**src/rtl/align_shifter_pipe_if.sv**
```systemverilog
// Handshake bundle for align_shifter_pipe.
//   in_*  : operation channel (valid/ready, operand, shift amount, mode, tag)
//   out_* : result channel (valid/ready, shifted data, sticky, tag)
// modport slave  : the shifter's view
// modport master : the producer/consumer's view
interface align_shifter_pipe_if #(
  parameter int WIDTH = 8,
  parameter int TAGW  = 4
);
  localparam int SHW = $clog2(WIDTH) + 1;

  logic             in_valid;
  logic             in_ready;
  logic [WIDTH-1:0] in_data;
  logic [SHW-1:0]   in_shamt;
  logic [1:0]       in_mode;
  logic [TAGW-1:0]  in_tag;

  logic             out_valid;
  logic             out_ready;
  logic [WIDTH-1:0] out_data;
  logic             out_sticky;
  logic [TAGW-1:0]  out_tag;

  modport slave (
    input  in_valid, in_data, in_shamt, in_mode, in_tag, out_ready,
    output in_ready, out_valid, out_data, out_sticky, out_tag
  );

  modport master (
    output in_valid, in_data, in_shamt, in_mode, in_tag, out_ready,
    input  in_ready, out_valid, out_data, out_sticky, out_tag
  );
endinterface

```
**src/rtl/align_shifter_pipe.sv**
```systemverilog
// Pipelined barrel shifter with sticky-bit collection.
// One stage per shift-amount bit (MSB first), each stage registered, so the
// latency is SHW cycles. The whole pipe stalls when the result is held.
// Ports:
//   clk, rst : clock, synchronous active-high reset
//   bus      : align_shifter_pipe_if.slave (in_* operation, out_* result)
// Modes: 00 logical right, 01 arithmetic right, 10 logical left, 11 rotate right.
module align_shifter_pipe #(
  parameter int WIDTH = 8,
  parameter int TAGW  = 4
) (
  input  logic                  clk,
  input  logic                  rst,
  align_shifter_pipe_if.slave   bus
);
  localparam int SHW = $clog2(WIDTH) + 1;

  // One shift step by a fixed amount s. Returns {any_bit_lost, result}.
  // The s == WIDTH step is identity for rotate so the amount wraps modulo WIDTH.
  function automatic logic [WIDTH:0] shift_step(input logic [WIDTH-1:0] d,
                                                input logic [1:0] mode,
                                                input logic en,
                                                input int s);
    logic [WIDTH-1:0] ones;
    logic [WIDTH-1:0] r;
    logic [WIDTH-1:0] lost;
    ones = '1;
    r    = d;
    lost = '0;
    if (en) begin
      case (mode)
        2'b00: begin
          r    = d >> s;
          lost = d & ~(ones << s);
        end
        2'b01: begin
          // MSB still holds the original sign after earlier arithmetic steps
          r    = (d >> s) | (d[WIDTH-1] ? ~(ones >> s) : '0);
          lost = d & ~(ones << s);
        end
        2'b10: begin
          r    = d << s;
          lost = d & ~(ones >> s);
        end
        default: begin
          if (s < WIDTH) r = (d >> s) | (d << (WIDTH - s));
        end
      endcase
    end
    return {|lost, r};
  endfunction

  // Stage registers; mode/shamt are not needed after the last stage.
  logic             vld_p  [SHW];
  logic [WIDTH-1:0] data_p [SHW];
  logic             stk_p  [SHW];
  logic [TAGW-1:0]  tag_p  [SHW];
  logic [1:0]       mode_p [SHW-1];
  logic [SHW-1:0]   sh_p   [SHW-1];

  // Stage inputs (previous register, or the input port for stage 0)
  logic             src_vld  [SHW];
  logic [WIDTH-1:0] src_data [SHW];
  logic             src_stk  [SHW];
  logic [TAGW-1:0]  src_tag  [SHW];
  logic [1:0]       src_mode [SHW];
  logic [SHW-1:0]   src_sh   [SHW];
  logic [WIDTH:0]   step_res [SHW];

  logic advance;

  assign advance      = !vld_p[SHW-1] || bus.out_ready;
  assign bus.in_ready = advance;

  for (genvar k = 0; k < SHW; k++) begin : g_stage
    if (k == 0) begin : g_first
      assign src_vld[k]  = bus.in_valid;
      assign src_data[k] = bus.in_data;
      assign src_stk[k]  = 1'b0;
      assign src_tag[k]  = bus.in_tag;
      assign src_mode[k] = bus.in_mode;
      assign src_sh[k]   = bus.in_shamt;
    end else begin : g_next
      assign src_vld[k]  = vld_p[k-1];
      assign src_data[k] = data_p[k-1];
      assign src_stk[k]  = stk_p[k-1];
      assign src_tag[k]  = tag_p[k-1];
      assign src_mode[k] = mode_p[k-1];
      assign src_sh[k]   = sh_p[k-1];
    end
    assign step_res[k] = shift_step(src_data[k], src_mode[k], src_sh[k][SHW-1-k],
                                    1 << (SHW - 1 - k));
  end

  // Stage boundary: valids advance together, cleared by reset
  always_ff @(posedge clk) begin
    if (rst) begin
      for (int k = 0; k < SHW; k++) vld_p[k] <= 1'b0;
    end else if (advance) begin
      for (int k = 0; k < SHW; k++) vld_p[k] <= src_vld[k];
    end
  end

  // Stage boundary: payload advances with the valids; only the output stage is cleared
  always_ff @(posedge clk) begin
    if (rst) begin
      data_p[SHW-1] <= '0;
      stk_p[SHW-1]  <= 1'b0;
      tag_p[SHW-1]  <= '0;
    end else if (advance) begin
      for (int k = 0; k < SHW; k++) begin
        data_p[k] <= step_res[k][WIDTH-1:0];
        stk_p[k]  <= src_stk[k] | step_res[k][WIDTH];
        tag_p[k]  <= src_tag[k];
      end
      for (int k = 0; k < SHW - 1; k++) begin
        mode_p[k] <= src_mode[k];
        sh_p[k]   <= src_sh[k];
      end
    end
  end

  assign bus.out_valid  = vld_p[SHW-1];
  assign bus.out_data   = data_p[SHW-1];
  assign bus.out_sticky = stk_p[SHW-1];
  assign bus.out_tag    = tag_p[SHW-1];
endmodule

```
**src/flat_wrapper.sv**
```systemverilog
// flat-port wrapper written by rule: the top's interface ports become plain ports
module align_shifter_pipe_flat 
#(
  parameter int WIDTH = 8,
  parameter int TAGW  = 4
)
  (clk, rst, bus_in_valid, bus_in_data, bus_in_shamt, bus_in_mode, bus_in_tag, bus_out_ready, bus_in_ready, bus_out_valid, bus_out_data, bus_out_sticky, bus_out_tag);
  align_shifter_pipe_if #(.WIDTH(WIDTH), .TAGW(TAGW)) bus_i ();
  input  logic clk;
  input  logic rst;
  input wire logic [$bits(bus_i.in_valid)-1:0] bus_in_valid;
  input wire logic [$bits(bus_i.in_data)-1:0] bus_in_data;
  input wire logic [$bits(bus_i.in_shamt)-1:0] bus_in_shamt;
  input wire logic [$bits(bus_i.in_mode)-1:0] bus_in_mode;
  input wire logic [$bits(bus_i.in_tag)-1:0] bus_in_tag;
  input wire logic [$bits(bus_i.out_ready)-1:0] bus_out_ready;
  output wire logic [$bits(bus_i.in_ready)-1:0] bus_in_ready;
  output wire logic [$bits(bus_i.out_valid)-1:0] bus_out_valid;
  output wire logic [$bits(bus_i.out_data)-1:0] bus_out_data;
  output wire logic [$bits(bus_i.out_sticky)-1:0] bus_out_sticky;
  output wire logic [$bits(bus_i.out_tag)-1:0] bus_out_tag;
  assign bus_i.in_valid = bus_in_valid;
  assign bus_i.in_data = bus_in_data;
  assign bus_i.in_shamt = bus_in_shamt;
  assign bus_i.in_mode = bus_in_mode;
  assign bus_i.in_tag = bus_in_tag;
  assign bus_i.out_ready = bus_out_ready;
  assign bus_in_ready = bus_i.in_ready;
  assign bus_out_valid = bus_i.out_valid;
  assign bus_out_data = bus_i.out_data;
  assign bus_out_sticky = bus_i.out_sticky;
  assign bus_out_tag = bus_i.out_tag;
  align_shifter_pipe #(.WIDTH(WIDTH), .TAGW(TAGW)) u_core (.clk(clk), .rst(rst), .bus(bus_i));
endmodule
```
**config.mk**
```make
export PLATFORM = ihp-sg13g2
export DESIGN_NAME = align_shifter_pipe_flat
export DESIGN_NICKNAME = d
export VERILOG_FILES = /design/src/rtl/align_shifter_pipe_if.sv /design/src/rtl/align_shifter_pipe.sv /design/src/flat_wrapper.sv
export SDC_FILE = /design/constraint.sdc
export NUM_CORES = 1
export LEC_CHECK = 0
export BUFFER_PORTS_ARGS = -buffer_cell sg13g2_buf_2
export CAP_MARGIN = 30
export CORE_UTILIZATION = 55
export CTS_CLUSTER_SIZE = 4
export DETAILED_ROUTE_END_ITERATION = 8
export PLACE_DENSITY = 0.8
export SETUP_SLACK_MARGIN = 0.05
export SKIP_LAST_GASP = 1
export SLEW_MARGIN = 25
export SYNTH_ARGS = -nofsm -noshare
export SYNTH_HDL_FRONTEND = slang
export SYNTH_SLANG_ARGS = --single-unit
```
**constraint.sdc**
```tcl
create_clock -name clk -period 1.1 [get_ports clk]
set_input_delay 0.165 -clock clk [delete_from_list [all_inputs] [get_ports clk]]
set_output_delay 0.165 -clock clk [all_outputs]
set_load 0.01 [all_outputs]
```
Word level (Yosys, flattened, before mapping) --
Memory sizes are Yosys's and may differ from the RTL's. Index checks and enable logic that the tools add are counted.
Cells by class: equality and inequality tests 8, muxes and demuxes 32, bitwise logic cells 16, reduce and logical (&&, ||, !) cells 15
Operators with widths (number):
- 8-bit two-way mux | 14
- 8-bit one-hot mux with 3 select lines | 3
- 8-bit one-hot mux with 2 select lines | 4
- 8-bit OR reduction | 4
- 4-bit by 8-bit bitwise OR with 8-bit output | 2
- 6-bit by 8-bit bitwise OR with 8-bit output | 2
- 7-bit by 8-bit bitwise OR with 8-bit output | 2
- 1-bit two-way mux | 10
- 1-bit bitwise OR | 10
- 2-bit by 1-bit == test with 1-bit output (second input constant) | 4
- 2-bit == test (second input constant) | 4
- 2-bit logical NOT | 4
- 2-bit OR reduction | 4
- 4-bit two-way mux | 1
- 3-bit OR reduction | 1
- 1-bit logical NOT | 1
- 1-bit logical OR | 1
Storage, ports and cells: register bits after elaboration 0, RAM bits 74, input bits 22, output and inout port bits 15, logic and storage cells 77, memories kept 6
Memory list:
- u_core.data_p | words 4, bits a word 8, rd ports 4, clocked after Yosys merged registers in 0, write ports 4, line align_shifter_pipe.sv:55 | logic [WIDTH-1:0] data_p [SHW];
- u_core.tag_p | words 4, bits a word 4, rd ports 4, clocked after Yosys merged registers in 0, write ports 4, line align_shifter_pipe.sv:57 | logic [TAGW-1:0] tag_p [SHW];
- u_core.sh_p | words 3, bits a word 4, rd ports 3, clocked after Yosys merged registers in 0, write ports 3, line align_shifter_pipe.sv:59 | logic [SHW-1:0] sh_p [SHW-1];
- u_core.mode_p | words 3, bits a word 2, rd ports 3, clocked after Yosys merged registers in 0, write ports 3, line align_shifter_pipe.sv:58 | logic [1:0] mode_p [SHW-1];
- u_core.stk_p | words 4, bits a word 1, rd ports 4, clocked after Yosys merged registers in 0, write ports 4, line align_shifter_pipe.sv:56 | logic stk_p [SHW];
- u_core.vld_p | words 4, bits a word 1, rd ports 4, clocked after Yosys merged registers in 0, write ports 4, line align_shifter_pipe.sv:54 | logic vld_p [SHW];

Longest topological paths before layout --
Gate-level depths: netlist (run 1). An unclocked memory read counts as a cell.
depth in word-level cells 8, gate-level depth with buffers 6

Worst setup path before layout (run 1) --
OpenSTA, ideal clock, no wires.
kind register -> register, start mem u_core.vld_p[3], end mem u_core.mode_p[1][1], in the netlist u_core.mode_p[0][3], setup time 0.122 ns, arrival time 0.786 ns, required time 0.978 ns, slack 0.191 ns, stages on the path, launching flop included 6, buffers on the path 2, period minus slack after synthesis 0.909 ns, cells stage by stage dfrbpq_1 -> nor2b_2 -> buf_8 -> nor2_2 -> buf_8 -> mux2_1
RTL lines (line):
- from (decl) | align_shifter_pipe.sv:54
- to (decl) | align_shifter_pipe.sv:58

==> out/qor.csv, run 1 <==
metric,value,unit
number of distinct library cells after synthesis,27,
Max Cap Viol,0,
required time of the worst setup path,1.31,ns
die height,139,um
R2R depth,5,
Peak VDD IR,17.1,mV
HP Class,in -> reg,
CTS Buffer Depth,2,
Slew HR,92.3,%
nets@finish,486,
clock buffer count from CTS,17,
Leak Pwr,0.247,uW
CP startpoint,u_core.vld_p[3],
row count,27,
worst reg2reg setup slack,0.08,ns
switching share of power,18.9,%
Initial Util,56.3,%
DR vias/cell,5.37,
fraction of layout cells with a size suffix above 1,15.2,%
P_int,5330,uW
vias in the first global route,2469,
largest net degree at the start of global routing,17,
critical-path maximum fanout,6,
Comb pwr share,11.9,%
Tmin final,1.02,ns
clk_skew,0.00295,ns
number of I/O pins,37,
initial antenna violation count,0,
grt total ovfl,0,
Setup Viol. Count Final,0,
Mapped Area,0.00593,mm^2
DR vias,2544,
Hold WS,0.0254,ns
Clk network pwr share,27.5,%
CTS sink cnt,68,
register area share after synthesis,56.1,%
Skew-Pair Late Insertion Delay,0.33,ns
drt pass-1 iters,4,
Critical Path Start Type,register,
clock transition at the registers of the reported paths,0.03,ns
Metal2 Wirelength,5230,um
tapcells inserted,0,
GRT Total Usage,6.67,%
Cell Pwr Density,888,mW/mm^2
Yosys reg bits,68,
crit path DAT,1.23,ns
max-slew violations,0,
die area,0.0193,mm^2
Worst Max-Slew Pin Slew,0.193,ns
status,"complete, but fails checks",
Switch Pwr,1240,uW
n_diodes,0,
synth warn,3,
CTS tree,built,
H-tree level count,4,
fin crit share,92.8,%
Flop pwr share,60.6,%
final WL,9080,um
CP Class,reg -> reg,
Final Cell Area,0.00740,mm^2
area grow syn2layout,24.7,%
Metal3 wire len,3610,um
Final Hold Fails,0,
max-fanout violation count,1,
"Core Util, Final",70.3,%
Metal4 wire length,243,um
unrepaired setup endpoints after global routing,yes,
post-DP HPWL,6860,um
fmax,980,MHz
Synth Instances,326,
"antenna viol nets, final",0,
DIE WIDTH,139,um
clock root cell,buf_4,
DR DRC count,0,
core area,0.0105,mm^2
FF-to-FF End,u_core.tag_p[2][0],
# port buffers,36,
WL per Instance,19.2,um
failing checks,fanout limit,
RR Startpoint,u_core.vld_p[3],
Setup crit end,u_core.tag_p[2][0],
number of DRC markers in iteration 0,142,
first-pass GRT wire length,14600,um
placed cell area,0.00676,mm^2
CP endpoint kind,register,
Post-synth top flop,dfrbpq_1,
most frequent cells in the layout,"dfrbpq_1 (68), tiehi (68), nand2_1 (55), o21ai_1 (47), buf_2 (41)",
syn avg cell area,18.2,um^2
gpl congestion,0.509,
[critical path, cell delays in order, from the launching register on]
cell,delay (ns)
dfrbpq_1,0.17
nor2b_2,0.10
buf_1,0.11
nor2_2,0.18
buf_1,0.16
mux2_1,0.18
[flip-flops by register name, indices dropped and copies added, names as in the netlist]
register and cells:
u_core.mode_p 6, u_core.data_p 32, u_core.vld_p 4, u_core.stk_p 4
u_core.tag_p 16, u_core.sh_p 6
[power by group through the flow]
stage / registers, uW / clock network [uW] / logic [uW]
3_3_place_gp: 4000 / 0 / 724
3_5_place_dp: 4020 / 0 / 752
5_1_grt: 4020 / 1960 / 869
2_1_floorplan: 3960 / 0 / 564
4_1_cts: 3990 / 1840 / 761
6_report: 3990 / 1810 / 781
[synthesized netlist by cell type (3+ instances only)]
| cell type | instances | area [um^2] |
|---|---|---|
| a21o_1 | 3 | 38.1 |
| a21oi_1 | 38 | 345 |
| a22oi_1 | 8 | 86.8 |
| buf_1 | 10 | 72.6 |
| buf_2 | 4 | 36.3 |
| buf_4 | 4 | 58.1 |
| buf_8 | 4 | 94.3 |
| dfrbpq_1 | 68 | 3330 |
| inv_1 | 14 | 76.2 |
| mux2_1 | 34 | 617 |
| nand2_1 | 55 | 399 |
| nand2b_1 | 4 | 36.3 |
| nand3_1 | 3 | 27.2 |
| nor2_1 | 5 | 36.3 |
| nor2b_1 | 6 | 54.4 |
| nor3_1 | 4 | 36.3 |
| nor4_1 | 5 | 54.4 |
| o21ai_1 | 47 | 426 |
[worst min-delay path by stage]
stage                      startpoint  cells after the start                   to
CTS                      bus_in_valid                      3      u_core.vld_p[0]
global placement      u_core.vld_p[2]                      2      u_core.vld_p[3]
floorplan              bus_in_mode[0]                      2  u_core.mode_p[0][0]
finish                bus_in_shamt[1]                      2    u_core.sh_p[0][1]
detailed placement  u_core.sh_p[0][4]                      2    u_core.sh_p[0][8]
global route          bus_in_shamt[1]                      2    u_core.sh_p[0][1]
[per-layer routing]
| metal | vias up | GRT usage [%] | part of all wire [%] |
|---|---|---|---|
| Metal5 | - | 0 | 0 |
| Metal4 | 0 | 0 | 2.7 |
| Metal3 | 47 | 9.19 | 40 |
| Metal2 | 1095 | 18.7 | 58 |
| Metal1 | 1402 | - | - |
[stage by stage]
step / TNS, ns / std cells / power (uW) / worst slack [ns]
2_1_floorplan: 0 / 393 / 4530 / 0.191
3_3_place_gp: 0 / 435 / 4720 / 0.131
3_5_place_dp: 0 / 435 / 4770 / 0.0918
4_1_cts: 0 / 467 / 6590 / 0.0450
5_1_grt: -0.00425 / 474 / 6860 / -0.00425
6_report: 0 / 474 / 6570 / 0.0795
[timing repair]
| item | 4_1_cts | 5_1_grt |
|---|---|---|
| pin swaps | 0 | 1 |
| hold buffers | 2 | 2 |
| setup buffers | 1 | 5 |
| gates cloned | 0 | 0 |
| endpoints found under the setup margin | 1 | 20 |
| endpoints found under the hold margin | 2 | 2 |
| resized for setup | 4 | 8 |
[cells by family (layout without fill, tap and decap cells)]
kind of cell	Yosys count	in the layout	synth area share (%)
buffers and inverters	37	118	5.81
AOI/OAI and AO/OA	97	97	15.3
DFF	68	68	56.1
other	1	68	0.122
and+or+nand+nor	89	89	12.2
muxes	34	34	10.4
[area by class of cell]
cell class                      instances  area (um^2)
Clock inverter                         12         65.3
Inverter                               15         87.1
Timing Repair Buffer                   74          762
Fill cell                             470         3130
Clock buffer                           17          392
Tie cell                               68          494
Sequential cell                        68         3330
Multi-Input combinational cell        220         2270
Note: power is estimated with default switching activity, not from simulation.
==> inputs of run 2 (changes only) <==
BUFFER_PORTS_ARGS = not set   (was -buffer_cell sg13g2_buf_2)
CELL_PAD_IN_SITES_DETAIL_PLACEMENT = 1   (was not set)
CELL_PAD_IN_SITES_GLOBAL_PLACEMENT = 1   (was not set)
CORE_UTILIZATION = 50   (was 55)
DONT_BUFFER_PORTS = 1   (was not set)
PLACE_DENSITY = 0.83   (was 0.8)
==> run 2 against run 1 <==
Net effect: the run still ends with fanout limit unresolved; core utilization shrank 6.0 points; maximum frequency shrank 1.9%; sequential power rose by 2%; via count rose by 10%; routed wire length increased by 49%; cell count is 3.2% lower; combinational power decreased by 1%; hold slack improved by 0.0090 ns.
==> out/qor.csv, run 2 (synthesis gave the netlist of run 1 again) <==
metric,value,unit
clk_skew,0.00679,ns
GRT Total Usage,8.78,%
most frequent cells in the layout,"tiehi (68), dfrbpq_1 (67), nand2_1 (55), o21ai_1 (47), a21oi_1 (38)",
max-fanout violation count,1,
post-DP HPWL,7540,um
grt total ovfl,0,
setup_tns,0,ns
storage element area,0.00333,mm^2
largest net degree at the start of global routing,17,
Cell Pwr Density,909,mW/mm^2
CTS sink cnt,68,
DR DRC count,0,
clock root cell,buf_4,
Largest regs,"u_core.data_p x32, u_core.tag_p x16",
GRT busiest layer,Metal2,
Tmin final,1.04,ns
vias in the first global route,2846,
DR vias/cell,6.11,
"commonest non-fill, non-tap cell in the layout",tiehi,
DR vias,2803,
Metal2 Use GR,25.6,%
status,"complete, but fails checks",
"antenna viol nets, final",0,
die area,0.0207,mm^2
fin crit share,94.6,%
Metal4 Usage GRT,0.294,%
core area,0.0115,mm^2
critical-path maximum fanout,4,
Biggest register,u_core.data_p,
H-tree level count,4,
crit path DAT,0.88,ns
tapcells inserted,0,
row count,28,
Final Hold Fails,0,
clock buffer count from CTS,17,
initial antenna violation count,0,
n_diodes,0,
nets@finish,471,
HP Class,in -> reg,
Largest register FFs,32,
Worst Max-Slew Pin Slew,0.214,ns
clock transition at the registers of the reported paths,0.04,ns
final WL,13500,um
first-pass GRT wire length,19600,um
fraction of layout cells with a size suffix above 1,8.71,%
CP endpoint kind,primary output,
Skew-Pair Late Insertion Delay,0.34,ns
Hold WS,0.0344,ns
failing checks,fanout limit,
CTS tree,built,
area occupied by multi-input gates,0.00226,mm^2
unrepaired setup endpoints after global routing,yes,
fmax,961,MHz
DIE WIDTH,144,um
number of DRC markers in iteration 0,310,
Leak Pwr,0.256,uW
Max Cap Viol,0,
gpl congestion,0.502,
Metal3 Use GR,11.0,%
area grow syn2layout,24.5,%
Initial Util,51.7,%
drt pass-1 iters,4,
fill count,715,
required time of the worst setup path,0.94,ns
Setup Viol. Count Final,0,
Slew HR,91.5,%
die height,144,um
WL per Instance,29.4,um
CP Class,reg -> out,
max-slew violations,0,
number of I/O pins,37,
CTS Buffer Depth,2,
# port buffers,0,
Critical Path Start Type,register,
Peak VDD IR,11.8,mV
==> run 2: cell types whose count changed in the layout (fill, tap and decap cells not counted) <==
| cell | previous run | this run |
|---|---|---|
| inv_1 | 26 | 25 |
| inv_2 | 0 | 1 |
| nor2b_2 | 2 | 1 |
| dfrbpq_1 | 68 | 67 |
| buf_4 | 1 | 5 |
| nor4_2 | 1 | 0 |
| buf_8 | 23 | 22 |
| nor2b_1 | 5 | 6 |
| dlygate4sd3_1 | 4 | 21 |
| buf_2 | 41 | 6 |
| dfrbpq_2 | 0 | 1 |
| nor4_1 | 4 | 5 |
==> run 2: layer usage <==
| metal | routed length [um] | vias to the layer above |
|---|---|---|
| Metal1 | - | 1382 |
| Metal2 | 8130 | 1338 |
| Metal3 | 4780 | 81 |
| Metal4 | 562 | 2 |
| Metal5 | 10 | - |
==> run 2: path summary, 6_finish.rpt <==
check / startpoint / to / slack (ns) / cells after the start
setup / recovery: u_core.vld_p[3] / bus_in_ready / 0.06 / 4
hold / removal: bus_in_data[3] / u_core.data_p[0][3] / 0.03 / 2
setup reg to reg: u_core.vld_p[3] / u_core.vld_p[3] / 0.08 / 5
hold reg to reg: u_core.data_p[2][3] / u_core.data_p[2][3] / 0.29 / 2
==> run 2: layout make-up <==
cell class	instances	area share [%]
repair buffers	59	10.2
clock buffers	17	5.31
tie cells	68	6.68
clock inverters	12	0.884
multi-input cells	220	30.6
inverters	15	1.20
flip-flops and latches	68	45.1
==> run 2: timing repair <==
action,CTS,global route
endpoints found under the setup margin,1,45
hold endpoints to repair,33,1
pin swaps,0,1
setup buffers,1,7
hold buffers,20,1
gates resized for setup,3,13
==> run 2: worst max-delay path: stages, from the launching register on <==
cell and delay, ns:
dfrbpq_1 0.18, nor2b_2 0.15, inv_4 0.06, buf_8 0.08
buf_8 0.07
==> run 2: through the flow <==
step | util [%] | cell area [um^2] | std cells | setup slack [ns] | power [uW]
3_5_place_dp | 56.0 | 6430 | 399 | 0.0874 | 4720
4_1_cts | 63.0 | 7230 | 449 | 0.0179 | 6630
2_1_floorplan | - | 6420 | 393 | 0.191 | 4530
3_3_place_gp | 56.0 | 6430 | 399 | 0.147 | 4660
6_report | 64.3 | 7390 | 459 | 0.0592 | 6720
5_1_grt | 64.3 | 7390 | 459 | -0.00466 | 6980
==> run 2: where the power goes <==
group | switching, uW | internal [uW]
combinational | 387 | 386
clock | 764 | 1130
sequential | 253 | 3800
==> inputs of run 3 (changes only) <==
CORE_ASPECT_RATIO = 1.25   (was not set)
==> run 3 against run 2 <==
Net effect: routed wire length down 18%; sequential power about the same; highest routed layer is now Metal4; first-iteration DRC count down 65%; critical path depth down 1; hold slack better by 0.0038 ns; cell count down 1.1%; non-clock buffer count down 5; flip-flop and latch count unchanged; maximum frequency up 3.6%; largest cell class unchanged; register-to-register slack better by 0.05 ns; the run still ends with fanout limit unresolved.
==> out/qor.csv, run 3 (synthesis gave the netlist of run 1 again) <==
metric,value,unit
number of DRC markers in iteration 0,109,
Metal3 wire len,3840,um
CTS Buffer Depth,2,
critical-path maximum fanout,6,
switching share of power,19.6,%
Biggest register,u_core.data_p,
final WL,11100,um
Clk network pwr share,28.0,%
Worst Max-Slew Pin Slew,0.228,ns
Slew HR,90.9,%
"Core Util, Final",64.4,%
most frequent cells in the layout,"tiehi (68), dfrbpq_1 (66), nand2_1 (55), o21ai_1 (47), a21oi_1 (38)",
nets@finish,466,
post-DP HPWL,7510,um
DR DRC count,0,
grt total ovfl,0,
"commonest non-fill, non-tap cell in the layout",tiehi,
Setup Viol. Count Final,0,
area grow syn2layout,23.2,%
Leak Pwr,0.252,uW
drt pass-1 iters,4,
Cell Pwr Density,903,mW/mm^2
vias in the first global route,2701,
tapcells inserted,0,
Switch Pwr,1300,uW
crit path DAT,0.84,ns
top sig layer,Metal4,
required time of the worst setup path,0.94,ns
CP Class,reg -> out,
"antenna viol nets, final",0,
DR vias,2595,
die area,0.0208,mm^2
fin crit share,91.3,%
P_int,5310,uW
Metal2 Wirelength,6880,um
fraction of layout cells with a size suffix above 1,8.37,%
Tmin final,1.00,ns
CTS sink cnt,68,
placed cell area,0.00644,mm^2
Largest regs,"u_core.data_p x32, u_core.tag_p x16",
Peak VDD IR,4.88,mV
Hold WS,0.0383,ns
first-pass GRT wire length,17700,um
HP Class,in -> reg,
CTS tree,built,
clk_skew,0.00580,ns
fill count,709,
Largest register FFs,32,
Final Cell Area,0.00731,mm^2
DIE WIDTH,132,um
clock root cell,buf_4,
number of I/O pins,37,
die height,157,um
core area,0.0114,mm^2
Flop pwr share,60.9,%
max-fanout violation count,1,
Initial Util,52.2,%
status,"complete, but fails checks",
n_diodes,0,
fmax,996,MHz
unrepaired setup endpoints after global routing,yes,
# port buffers,0,
initial antenna violation count,0,
max-slew violations,0,
Critical Path Start Type,register,
DR vias/cell,5.72,
Skew-Pair Late Insertion Delay,0.34,ns
Final Hold Fails,0,
clock buffer count from CTS,17,
CP endpoint kind,primary output,
row count,31,
largest net degree at the start of global routing,17,
clock transition at the registers of the reported paths,0.03,ns
setup_tns,0,ns
Metal4 wire length,337,um
gpl congestion,0.500,
Max Cap Viol,0,
GRT Total Usage,7.77,%
total power,6610,uW
WL per Instance,24.4,um
H-tree level count,4,
failing checks,fanout limit,
Comb pwr share,11.1,%
-- run 3: path summary, 6_finish.rpt --
path / startpoint / endpoint / slack (ns) / cells past startpoint
worst min register to register: u_core.data_p[2][3] / u_core.data_p[2][3] / 0.29 / 2
worst min-delay path: bus_in_data[5] / u_core.data_p[0][5] / 0.04 / 2
worst max register to register: u_core.vld_p[3] / u_core.data_p[3][5] / 0.13 / 7
worst max-delay path: u_core.vld_p[3] / bus_in_ready / 0.1 / 3
-- run 3: what timing repair did --
item,4_1_cts,5_1_grt
hold endpoints to repair,33,0
pin swaps,1,0
gates cloned,0,0
setup endpoints to repair,1,15
gates resized for setup,1,9
hold buffers,19,0
setup buffers,4,2
-- run 3: power groups by stage --
stage | clock network [uW] | registers [uW] | logic, uW
2_1_floorplan | 0 | 3960 | 564
3_3_place_gp | 0 | 4040 | 625
3_5_place_dp | 0 | 4060 | 653
4_1_cts | 1880 | 4030 | 717
5_1_grt | 2000 | 4070 | 820
6_report | 1850 | 4030 | 730
-- run 3: metrics by stage --
stage               std cells  setup slack (ns)
global placement          399             0.121
finish                    454            0.0958
detailed placement        399            0.0999
CTS                       451            0.0299
floorplan                 393             0.191
global route              454            0.0227
-- run 3: routing by layer --
metal | track usage (%) | up-vias
Metal1 | - | 1361
Metal2 | 22.9 | 1187
Metal3 | 9.86 | 47
Metal4 | 0.184 | 0
Metal5 | 0 | -
-- run 3: critical path: stages (launching register included) --
cell and delay (ns):
dfrbpq_2 0.20, nor2b_2 0.16, inv_4 0.06, buf_8 0.09
-- run 3: area by class of cell --
type | count | area, um^2 | area share (%)
tie | 68 | 494 | 6.75
sequential | 68 | 3330 | 45.6
clock buffer | 17 | 392 | 5.36
inverter | 15 | 87.1 | 1.19
clock inverter | 12 | 65.3 | 0.893
timing repair buffer | 54 | 682 | 9.33
multi-input combinational | 220 | 2260 | 30.9
